File: config.mk
export PLATFORM = asap7
export DESIGN_NAME = decoder_8bit_pulse_flat
export DESIGN_NICKNAME = d
export VERILOG_FILES = /design/src/rtl/decoder_8bit_pulse_pkg.sv /design/src/rtl/decoder_8bit_pulse_if.sv /design/src/rtl/decoder_8bit_pulse_onehot.sv /design/src/rtl/decoder_8bit_pulse.sv /design/src/flat_wrapper.sv
export SDC_FILE = /design/constraint.sdc
export NUM_CORES = 1
export LEC_CHECK = 0
export ABC_AREA = 1
export BUFFER_PORTS_ARGS = -buffer_cell BUFx2_ASAP7_75t_R
export CORE_UTILIZATION = 32
export CORNER = BC
export CTS_CLUSTER_DIAMETER = 40
export CTS_CLUSTER_SIZE = 10
export DETAILED_ROUTE_END_ITERATION = 8
export SYNTH_ARGS = -nofsm -noshare
export SYNTH_HDL_FRONTEND = slang
export SYNTH_HIERARCHICAL = 1
export SYNTH_MINIMUM_KEEP_SIZE = 0
export SYNTH_SLANG_ARGS = --single-unit
File: constraint.sdc
# times in ps, capacitances in fF
create_clock -name clk -period 398 [get_ports clk]
set_input_delay 19.9 -clock clk [delete_from_list [all_inputs] [get_ports clk]]
set_output_delay 19.9 -clock clk [all_outputs]
set_load 5 [all_outputs]
File: src/rtl/decoder_8bit_pulse_pkg.sv
// Shared types and constants for the 3-to-8 pulse decoder.
package decoder_pkg;

    localparam int unsigned CODE_W   = 3;
    localparam int unsigned ONEHOT_W = 8;

    // 2'b11 is unused and falls back to IDLE.
    typedef enum logic [1:0] {
        IDLE = 2'b00,
        HOLD = 2'b01,
        GAP  = 2'b10
    } state_e;

endpackage

File: src/rtl/decoder_8bit_pulse_if.sv
// Code/strobe bundle between a code source (master) and the pulse decoder (slave).
// History ports exist only when DEC_HISTORY_EN is defined.
interface decoder_8bit_pulse_if;
    import decoder_pkg::*;

    logic [CODE_W-1:0]   in;
    logic                valid;
    logic                ready;
    logic [ONEHOT_W-1:0] out;
    logic                active;
    logic                done;
`ifdef DEC_HISTORY_EN
    logic                hist_clr;
    logic [ONEHOT_W-1:0] hist;

    modport master (output in, valid, hist_clr, input ready, out, active, done, hist);
    modport slave  (input in, valid, hist_clr, output ready, out, active, done, hist);
`else
    modport master (output in, valid, input ready, out, active, done);
    modport slave  (input in, valid, output ready, out, active, done);
`endif

endinterface

File: src/rtl/decoder_8bit_pulse_onehot.sv
// Purely combinational 3-bit code to 8-bit one-hot conversion.
module onehot_3to8
    import decoder_pkg::*;
(
    input  logic [CODE_W-1:0]   code,
    output logic [ONEHOT_W-1:0] onehot_c
);

    always_comb begin
        onehot_c = ONEHOT_W'(1) << code;
    end

endmodule

File: src/rtl/decoder_8bit_pulse.sv
// Sequential 3-to-8 decoder: each accepted code becomes a HOLD_CYCLES one-hot pulse plus a zero gap cycle.
// Optional sticky history of decoded lines is enabled with DEC_HISTORY_EN.
module decoder_8bit_pulse
    import decoder_pkg::*;
#(
    parameter int unsigned HOLD_CYCLES = 4,
    parameter int unsigned CNT_W       = 8
) (
    input  logic                 clk,
    input  logic                 rst_n,
    decoder_8bit_pulse_if.slave  bus
);

    state_e              state_q, state_d;
    logic [CNT_W-1:0]    cnt_q, cnt_d;
    logic [ONEHOT_W-1:0] out_q, out_d;
    logic                active_q, active_d;
    logic                done_q, done_d;
    logic                ready_q, ready_d;
    logic [ONEHOT_W-1:0] onehot_c;
    logic                accept_c;

    onehot_3to8 u_onehot (
        .code     (bus.in),
        .onehot_c (onehot_c)
    );

    assign accept_c = bus.valid & ready_q;

    always_ff @(posedge clk or negedge rst_n) begin
        if (!rst_n) begin
            state_q  <= IDLE;
            cnt_q    <= '0;
            out_q    <= '0;
            active_q <= 1'b0;
            done_q   <= 1'b0;
            ready_q  <= 1'b1;
        end else begin
            state_q  <= state_d;
            cnt_q    <= cnt_d;
            out_q    <= out_d;
            active_q <= active_d;
            done_q   <= done_d;
            ready_q  <= ready_d;
        end
    end

    // Next-state and registered-output values; done is a one-cycle flag into GAP.
    always_comb begin
        state_d  = state_q;
        cnt_d    = cnt_q;
        out_d    = out_q;
        active_d = active_q;
        done_d   = 1'b0;

        case (state_q)
            IDLE: begin
                out_d    = '0;
                active_d = 1'b0;
                if (accept_c) begin
                    cnt_d    = CNT_W'(HOLD_CYCLES - 1);
                    out_d    = onehot_c;
                    active_d = 1'b1;
                    state_d  = HOLD;
                end
            end
            HOLD: begin
                if (cnt_q != '0) begin
                    cnt_d = cnt_q - CNT_W'(1);
                end else begin
                    out_d    = '0;
                    active_d = 1'b0;
                    done_d   = 1'b1;
                    state_d  = GAP;
                end
            end
            GAP: begin
                out_d    = '0;
                active_d = 1'b0;
                state_d  = IDLE;
            end
            default: begin
                cnt_d    = '0;
                out_d    = '0;
                active_d = 1'b0;
                state_d  = IDLE;
            end
        endcase

        ready_d = (state_d == IDLE);
    end

    assign bus.out    = out_q;
    assign bus.active = active_q;
    assign bus.done   = done_q;
    assign bus.ready  = ready_q;

`ifdef DEC_HISTORY_EN
    logic [ONEHOT_W-1:0] hist_q, hist_d;

    // Clear drops old bits first so a coinciding accept leaves only the new line.
    always_comb begin
        hist_d = hist_q;
        if (bus.hist_clr) begin
            hist_d = '0;
        end
        if (accept_c) begin
            hist_d = hist_d | onehot_c;
        end
    end

    always_ff @(posedge clk or negedge rst_n) begin
        if (!rst_n) begin
            hist_q <= '0;
        end else begin
            hist_q <= hist_d;
        end
    end

    assign bus.hist = hist_q;
`endif

endmodule

File: src/flat_wrapper.sv
// flat-port wrapper written by rule: the top's interface ports become plain ports
module decoder_8bit_pulse_flat import decoder_pkg::*;
#(
    parameter int unsigned HOLD_CYCLES = 4,
    parameter int unsigned CNT_W       = 8
)
  (clk, rst_n, bus_in, bus_valid, bus_ready, bus_out, bus_active, bus_done);
  decoder_8bit_pulse_if bus_i ();
  input  logic clk;
  input  logic rst_n;
  input wire logic [$bits(bus_i.in)-1:0] bus_in;
  input wire logic [$bits(bus_i.valid)-1:0] bus_valid;
  output wire logic [$bits(bus_i.ready)-1:0] bus_ready;
  output wire logic [$bits(bus_i.out)-1:0] bus_out;
  output wire logic [$bits(bus_i.active)-1:0] bus_active;
  output wire logic [$bits(bus_i.done)-1:0] bus_done;
  assign bus_i.in = bus_in;
  assign bus_i.valid = bus_valid;
  assign bus_ready = bus_i.ready;
  assign bus_out = bus_i.out;
  assign bus_active = bus_i.active;
  assign bus_done = bus_i.done;
  decoder_8bit_pulse #(.HOLD_CYCLES(HOLD_CYCLES), .CNT_W(CNT_W)) u_core (.clk(clk), .rst_n(rst_n), .bus(bus_i));
endmodule
==> results of run 1 <==
-- layout make-up --
class,instances,share of cell area (%)
repair buffers,17,5.85
inverters,27,6.26
tie cells,20,4.13
multi-input cells,75,38.7
flip-flops and latches,20,35.8
clock buffers,4,1.86
well taps,54,7.43
-- final timing paths --
kind / startpoint / endpoint / slack [ps] / cells past startpoint
worst max-delay path: u_core/cnt_q[3] / u_core/cnt_q[7] / 197 / 6
worst min-delay path: rst_n / u_core/cnt_q[4] / 0.4 / 2
worst max register to register: u_core/cnt_q[3] / u_core/cnt_q[7] / 197 / 6
worst min register to register: u_core/bus.out[6] / u_core/bus.out[6] / 47 / 2
max in group asynchronous: rst_n / u_core/bus.ready / 360 / 2
min in group clk: bus_valid / u_core/bus.ready / 6 / 4
-- stage by stage --
stage	power, mW	setup WS (ps)	std cells
5_1_grt	0.390	186	217
3_3_place_gp	0.328	206	212
3_5_place_dp	0.330	203	212
2_1_floorplan	0.309	226	146
4_1_cts	0.376	199	217
6_report	0.373	197	217
-- layer usage --
| metal | up-vias | GRT usage (%) | share of wire (%) | wire (µm) |
|---|---|---|---|---|
| M4 | 8 | 1.90 | 7.3 | 20 |
| M7 | - | 0 | 0 | 0 |
| M2 | 614 | 8.60 | 40 | 109 |
| M3 | 36 | 8.88 | 50 | 136 |
| M1 | 440 | - | - | - |
| M5 | 0 | 1.01 | 2.6 | 7 |
| M6 | 0 | 0 | 0 | 0 |
-- state kept, by name, indices dropped and copies added, names as in the netlist --
signal,count
u_core/bus.out,8
u_core/bus.active,1
u_core/state_q,1
u_core/bus.ready,1
u_core/bus.done,1
u_core/cnt_q,8
-- cell usage in the layout, fill, tap and decap left out, types with 5 or more instances in the layout --
master	Yosys	routed
AO21x1	5	5
AO22x1	8	8
BUFx2	0	20
DFFASRHQNx1	20	20
INVx1	24	24
NAND2x1	16	16
NAND2x2	8	8
NOR2x1	13	13
OAI21x1	14	14
TIEHIx1	1	20
-- logic make-up (layout without fill, tap and decap cells) --
group	Yosys count	count (layout)	synth area share (%)
and+or+nand+nor	44	44	25.9
buffers and inverters	31	48	10.5
AOI/OAI and AO/OA	30	30	19.6
DFF	20	20	42.9
other	1	20	0.247
xor gates and xnor gates	1	1	0.907
-- power by group through the flow --
stage	logic (mW)	clock network, mW	registers (mW)
final	0.214	0.0462	0.113
after global routing	0.226	0.0489	0.115
after floorplan	0.196	0	0.113
after detailed placement	0.215	0	0.115
after CTS	0.216	0.0466	0.113
after global placement	0.213	0	0.115
-- cells in the mapped netlist --
| cell | instances |
|---|---|
| AO21x1 | 5 |
| INVx1 | 24 |
| AO22x1 | 8 |
| OAI21x1 | 14 |
| NOR3x1 | 2 |
| TIEHIx1 | 1 |
| AOI21x1 | 3 |
| XOR2x2 | 1 |
| INVx5 | 2 |
| NOR2x1 | 13 |
| DFFASRHQNx1 | 20 |
| INVx3 | 1 |
| NOR2x2 | 2 |
| BUFx6f | 3 |
| BUFx3 | 1 |
| NAND2x1 | 16 |
| AND2x2 | 3 |
| NAND2x2 | 8 |
-- critical path, delay by kind of cell, from the launching register on --
kind | cells | cell delay, ps
flip-flops | 1 | 60
AO/OA/AOI/OAI | 2 | 53
AND/OR/NAND/NOR | 4 | 77
-- what timing repair did --
action                                 in CTS  in global routing
endpoints found under the hold margin      19                  0
resized for setup                           0                  0
hold buffers                                1                  0
==> reports/results.ini, run 1 <==
[setup_path]
path_cells=NAND2x2 -> NOR2x2 -> NAND2x2 -> OAI21x1 -> NAND2x1 -> OAI21x1
critical_path_class=reg2reg
cp-end-kind=flop
critPathMaxStageDelay_ps=60
arrival_ps=230
required_ps=427
crit_path_start_kind=flop
crit_path_top_delay_cell=DFFASRHQNx1
crit_fanout=15

[sta]
period_share_pct=50.6
setup_viol=0
max_freq_mhz=4970
setup-tns-final_ps=0
rsz0062_at_grt=no
min_period_ps=201
maxSlewViolCount=0
holdWs_ps=0.367
finClkSkew_ps=2.91
worst_pin_slew_ps=120
slew_headroom_pct=62.5
hold_violations=0

[logic_synthesis]
yosys-top-cells-area=DFFASRHQNx1, OAI21x1, NAND2x1
seq_area_frac_synth_pct=42.9
syn_area_per_cell_um2=0.139
yosysUniqueCellTypes=18
synth_top_area_share_pct=42.9
ys_warn_count=34
ys_ff_latch=20
synth.largest_area_cell=DFFASRHQNx1
synth_cells=127
netlist_area_um2=17.7

[cts]
numCtsBuffers=3
cts_setup_buffers=0
cts.sinks=20
htree_levels=1
clock_latency_ps=34
clockBufferDepth=2
root_buffer=BUFx2
clk_pin_slew_worst_paths_ps=27
cts_tree=done

[cells_and_area]
finish.utilization_pct=39.3
multi_input_area_um2=8.21
antenna_cells=0
drive_gt1_share_pct=23.3
nets=170
fin_area_um2=21.2
final-seq-area_um2=7.58
area_growth_pct=19.9
nFillCells=281

[detailed_routing]
routed_wl_um=273
drt_iter0_markers=13
route.detailed.drc=0
dr_total_vias=1098
dr.pass1.iters=2
routedWlPerCell_um=1.26
viasPerCell=5.06
ant_nets=0

[pwr]
clock_power_share_pct=12.4
internal_power_mw=0.181
power_frac_seq_pct=30.3
power_density_nw_per_um2=17600
power_switching_mw=0.192
pwr-share-comb_pct=57.3
ir_drop_mv=3.02
power.leakage_nw=9.36
power_switching_share_pct=51.5

[die]
fp-row-count=27
dieArea_um2=89.0
fp.dieW_um=9.43
die_h_um=9.43
initial_core_util_pct=32.8
core_um2=53.9
pin_count=17

[place]
io_buffers=16
dp_hpwl_um=214
place_area_um2=20.7
gp_congestion=0.497

[global_route]
overflow=0
grt_pass1_vias=1151
grt_pass1_wl_um=489
grt_usage_pct=4.21
grt_start_max_net_pins=21

[hold_path]
worstHoldPathType=in2async

[job]
max-cap-violations=0

[outcome]
status=completed

Note: power is estimated with default switching activity, not from simulation.
==> run 2: changes to the inputs <==
==> constraint.sdc (replaced) <==
# times in ps, capacitances in fF
create_clock -name clk -period 190 [get_ports clk]
set_input_delay 9.5 -clock clk [delete_from_list [all_inputs] [get_ports clk]]
set_output_delay 9.5 -clock clk [all_outputs]
set_load 5 [all_outputs]
==> reports/results.ini, run 2 (same netlist as run 1, synthesis figures left out) <==
[outcome]
status=completed

[detailed_routing]
viasPerCell=4.96
route.m4.wl_um=18
routedWlPerCell_um=1.26
ant_nets=0
drt_iter0_markers=12
wl_m2_um=114
dr_wl_m3_um=144
route.detailed.drc=0
dr.pass1.iters=3
routed_wl_um=282
dr_total_vias=1107

[cts]
postCtsHoldBufs=6
cts_resized=0
cts_tree=done
numCtsBuffers=3
clk_pin_slew_worst_paths_ps=24
root_buffer=BUFx2
htree_levels=1
cts.sinks=20
clock_latency_ps=33
cts_setup_buffers=0
clockBufferDepth=2

[die]
fp.dieW_um=9.43
initial_core_util_pct=32.8
core_um2=53.9
pin_count=17
dieArea_um2=89.0
fp-row-count=27
die_h_um=9.43

[cells_and_area]
drive_gt1_share_pct=26.0
layout_common_cells=BUFx2, INVx1, DFFASRHQNx1, TIEHIx1, NAND2x1
area_growth_pct=21.9
antenna_cells=0
nets=177
layout_commonest_cell=BUFx2
nFillCells=296

[sta]
maxSlewViolCount=0
setup-tns-final_ps=0
holdWs_ps=3.42
slew_headroom_pct=80.4
max_freq_mhz=5830
hold_violations=0
worst_pin_slew_ps=62.7
rsz0062_at_grt=no
period_share_pct=90.2
finClkSkew_ps=2.19
setup_viol=0
min_period_ps=171

[setup_path]
crit_fanout=7
crit_path_start_kind=flop
critical_path_class=reg2reg
cp-end-kind=flop
r2r_cells=7
arrival_ps=192
required_ps=211

[pwr]
clock_power_share_pct=8.9
total_power_mw=0.769
ir_drop_mv=4.54
power_density_nw_per_um2=35700
power_switching_mw=0.400
internal_power_mw=0.369
power.leakage_nw=9.55
pwr-share-comb_pct=60.2
power_switching_share_pct=52.1
power_frac_seq_pct=30.8

[global_route]
grt_start_max_net_pins=20
grt_usage_pct=4.23
grt_pass1_wl_um=486
grt_pass1_vias=1096
overflow=0

[hold_path]
worstHoldPathType=in2reg
hold_depth=3

[place]
gp_congestion=0.487
dp_hpwl_um=222
io_buffers=16

[job]
max-cap-violations=0

## run 2: per-stage QoR
step | worst slack, ps | instance area [µm²] | std cells | utilization [%]
floorplan | 17.7 | 18.5 | 146 | -
global placement | 24.6 | 20.9 | 214 | 38.8
detailed placement | 22.2 | 20.9 | 214 | 38.8
CTS | 18.6 | 21.6 | 223 | 40.0
global route | 11.6 | 21.6 | 223 | 40.0
finish | 18.6 | 21.6 | 223 | 40.0
## run 2: final timing paths
path,to,start,slack (ps)
setup / recovery,u_core/cnt_q[7],u_core/cnt_q[0],19
setup reg to reg,u_core/cnt_q[7],u_core/cnt_q[0],19
hold reg to reg,u_core/bus.active,u_core/bus.active,47
min in group asynchronous,u_core/bus.ready,rst_n,10
max in group asynchronous,u_core/state_q[0],rst_n,147
hold / removal,u_core/bus.out[3],bus_in[2],3
## run 2: critical path, stage by stage, from the launching register on
cell	delay, ps
DFFASRHQNx1	52
NAND2x2	25
NOR2x1	21
NAND2x1	18
INVx1	13
NAND2x1	11
NAND2x1	8
OAI21x1	9
## run 2: layer usage
| metal | part of all wire [%] | GRT usage [%] | vias to the layer above |
|---|---|---|---|
| M6 | 0 | 0 | 0 |
| M4 | 6.4 | 1.90 | 9 |
| M7 | 0 | 0 | - |
| M3 | 51 | 8.70 | 31 |
| M1 | - | - | 453 |
| M5 | 1.8 | 0.967 | 0 |
| M2 | 40 | 8.96 | 614 |
## run 2: layout make-up
cell class                 count  area (µm²)  area share (%)
multi-input combinational     75        8.21            38.1
sequential                    20        7.58            35.2
timing repair buffer          24        1.78            8.25
tap                           54        1.57            7.30
inverter                      27        1.33            6.15
tie                           20       0.875            4.06
clock buffer                   3       0.219            1.01
## run 2: power by group through the flow
stage	clock network [mW]	registers, mW	logic, mW
after detailed placement	0	0.242	0.465
after global placement	0	0.241	0.460
after global routing	0.0744	0.240	0.490
after CTS	0.0703	0.238	0.468
after floorplan	0	0.237	0.410
final	0.0686	0.237	0.463
==> run 3: changes to the inputs <==
--- a/config.mk
+++ b/config.mk
@@ -5,7 +5,7 @@
 export SDC_FILE = /design/constraint.sdc
 export NUM_CORES = 1
 export LEC_CHECK = 0
-export ABC_AREA = 1
+export ABC_AREA = 0
 export BUFFER_PORTS_ARGS = -buffer_cell BUFx2_ASAP7_75t_R
 export CORE_UTILIZATION = 32
 export CORNER = BC
==> reports/results.ini, run 3 <==
[setup_path]
crit_path_top_delay_cell=DFFASRHQNx1
path_cells=AND5x2 -> NAND3x1 -> AND5x1 -> OR3x2
critPathMaxStageDelay_ps=55
cp-end-kind=flop
arrival_ps=205
critical_path_class=reg2reg
crit_path_start_kind=flop
cp_top_family=simple AND/OR/NAND/NOR gates
required_ps=216
crit_fanout=9
cp_num_buf_inv=0

[cells_and_area]
nets=161
area_growth_pct=26.3
nFillCells=248
drive_gt1_share_pct=38.3
antenna_cells=0
layout_common_cells=BUFx2, DFFASRHQNx1, TIEHIx1
layout_commonest_cell=BUFx2
finish.utilization_pct=42.5

[logic_synthesis]
async_flop_share_pct=100
synth.largest_area_cell=DFFASRHQNx1
ys_top_cells_by_count=DFFASRHQNx1, INVx1, AO32x1, AND3x1, OA21x2
ys_warn_count=34
yosysUniqueCellTypes=31
seq_area_frac_synth_pct=47.6
synth_ff_type=DFFASRHQNx1
synth_cells=108
syn_area_per_cell_um2=0.148
synth_top_area_share_pct=47.6
yosysMostFrequentCell=DFFASRHQNx1
netlist_area_um2=15.9
ys_ff_latch=20
yosys-top-cells-area=DFFASRHQNx1, AO32x1, INVx1

[pwr]
clock_power_share_pct=11.3
power_frac_seq_pct=30.4
internal_power_mw=0.386
power_switching_mw=0.310
ir_drop_mv=5.90
power_switching_share_pct=44.6
pwr-share-comb_pct=58.3
power.leakage_nw=9.22
power_density_nw_per_um2=34600
total_power_mw=0.696

[die]
initial_core_util_pct=33.6
dieArea_um2=82.0
fp-row-count=25
pin_count=17
fp.dieW_um=9.06
die_h_um=9.06
core_um2=47.4

[cts]
cts_tree=done
cts.sinks=20
cts_resized=0
numCtsBuffers=3
clock_latency_ps=35
root_buffer=BUFx2
clockBufferDepth=2
clk_pin_slew_worst_paths_ps=27
htree_levels=1

[detailed_routing]
viasPerCell=5.76
dr_total_vias=1175
drt_iter0_markers=25
route.detailed.drc=0
dr.pass1.iters=2
routed_wl_um=306
ant_nets=0
routedWlPerCell_um=1.50

[sta]
max_freq_mhz=5570
rsz0062_at_grt=no
min_period_ps=180
setup-tns-final_ps=0
worst_pin_slew_ps=78.3
maxSlewViolCount=0
period_share_pct=94.5
setup_viol=0
finClkSkew_ps=2.61
hold_violations=0
slew_headroom_pct=75.5

[job]
max-cap-violations=0

[place]
io_buffers=16
gp_congestion=0.498
dp_hpwl_um=224

[global_route]
grt_start_max_net_pins=20
grt_pass1_wl_um=522
grt_usage_pct=5.10
grt_pass1_vias=1128
overflow=0

[hold_path]
worstHoldPathType=in2reg

[outcome]
status=completed

[run 3: power by group through the flow]
stage          combinational (mW)  sequential (mW)  clock (mW)
2_1_floorplan               0.325            0.220           0
3_3_place_gp                0.401            0.215           0
3_5_place_dp                0.403            0.216           0
4_1_cts                     0.407            0.212      0.0791
5_1_grt                     0.425            0.214      0.0830
6_report                    0.406            0.211      0.0786
[run 3: worst paths after layout]
check,endpoint,cells after the start,slack [ps],startpoint
setup / recovery,u_core/cnt_q[1],4,10,u_core/cnt_q[2]
hold / removal,u_core/bus.out[7],3,4,bus_in[1]
setup reg to reg,u_core/cnt_q[1],4,10,u_core/cnt_q[2]
hold reg to reg,u_core/cnt_q[3],1,45,u_core/cnt_q[3]
max in group asynchronous,u_core/bus.out[3],5,148,rst_n
min in group asynchronous,u_core/bus.ready,5,9,rst_n
[run 3: logic make-up after synthesis]
logic type	synth area share [%]
buf+inv	9.33
simple gates	21.1
compound gates	20.7
xor+xnor	1.01
other cells	0.274
flops	47.6
[run 3: worst min-delay path: cells and delay by family]
family / cells / cell delay (ps)
AND/OR/NAND/NOR: 1 / 13
buffers and inverters: 1 / 15
AO/OA/AOI/OAI: 1 / 16
[run 3: stage by stage]
step	setup WS [ps]	hold WS [ps]	std cells	area (µm²)
floorplan	19.0	-16.3	127	16.8
global placement	15.6	19.9	195	19.5
detailed placement	14.0	20.5	195	19.5
CTS	11.5	3.43	204	20.1
global route	5.10	3.67	204	20.1
finish	10.5	4.08	204	20.1
[run 3: layer usage]
layer	up-vias	wire, µm	global-route usage [%]
M1	452	-	-
M4	7	28	2.33
M5	0	6	1.30
M6	0	0	0
M2	653	120	11.1
M3	63	151	10.1
M7	-	0	0
[run 3: repair_timing]
| item | CTS | global route |
|---|---|---|
| hold buffers | 5 | 0 |
| endpoints found under the hold margin | 20 | 0 |
| setup buffers | 0 | 0 |
[run 3: final cells by class]
| class | count | area, µm² | share of cell area, % |
|---|---|---|---|
| clock buffers | 3 | 0.219 | 1.09 |
| clock inverters | 1 | 0.0729 | 0.362 |
| inverters | 22 | 1.05 | 5.21 |
| multi-input cells | 61 | 6.82 | 33.9 |
| flip-flops and latches | 20 | 7.58 | 37.7 |
| well taps | 50 | 1.46 | 7.24 |
| tie cells | 20 | 0.875 | 4.34 |
| repair buffers | 27 | 2.06 | 10.2 |
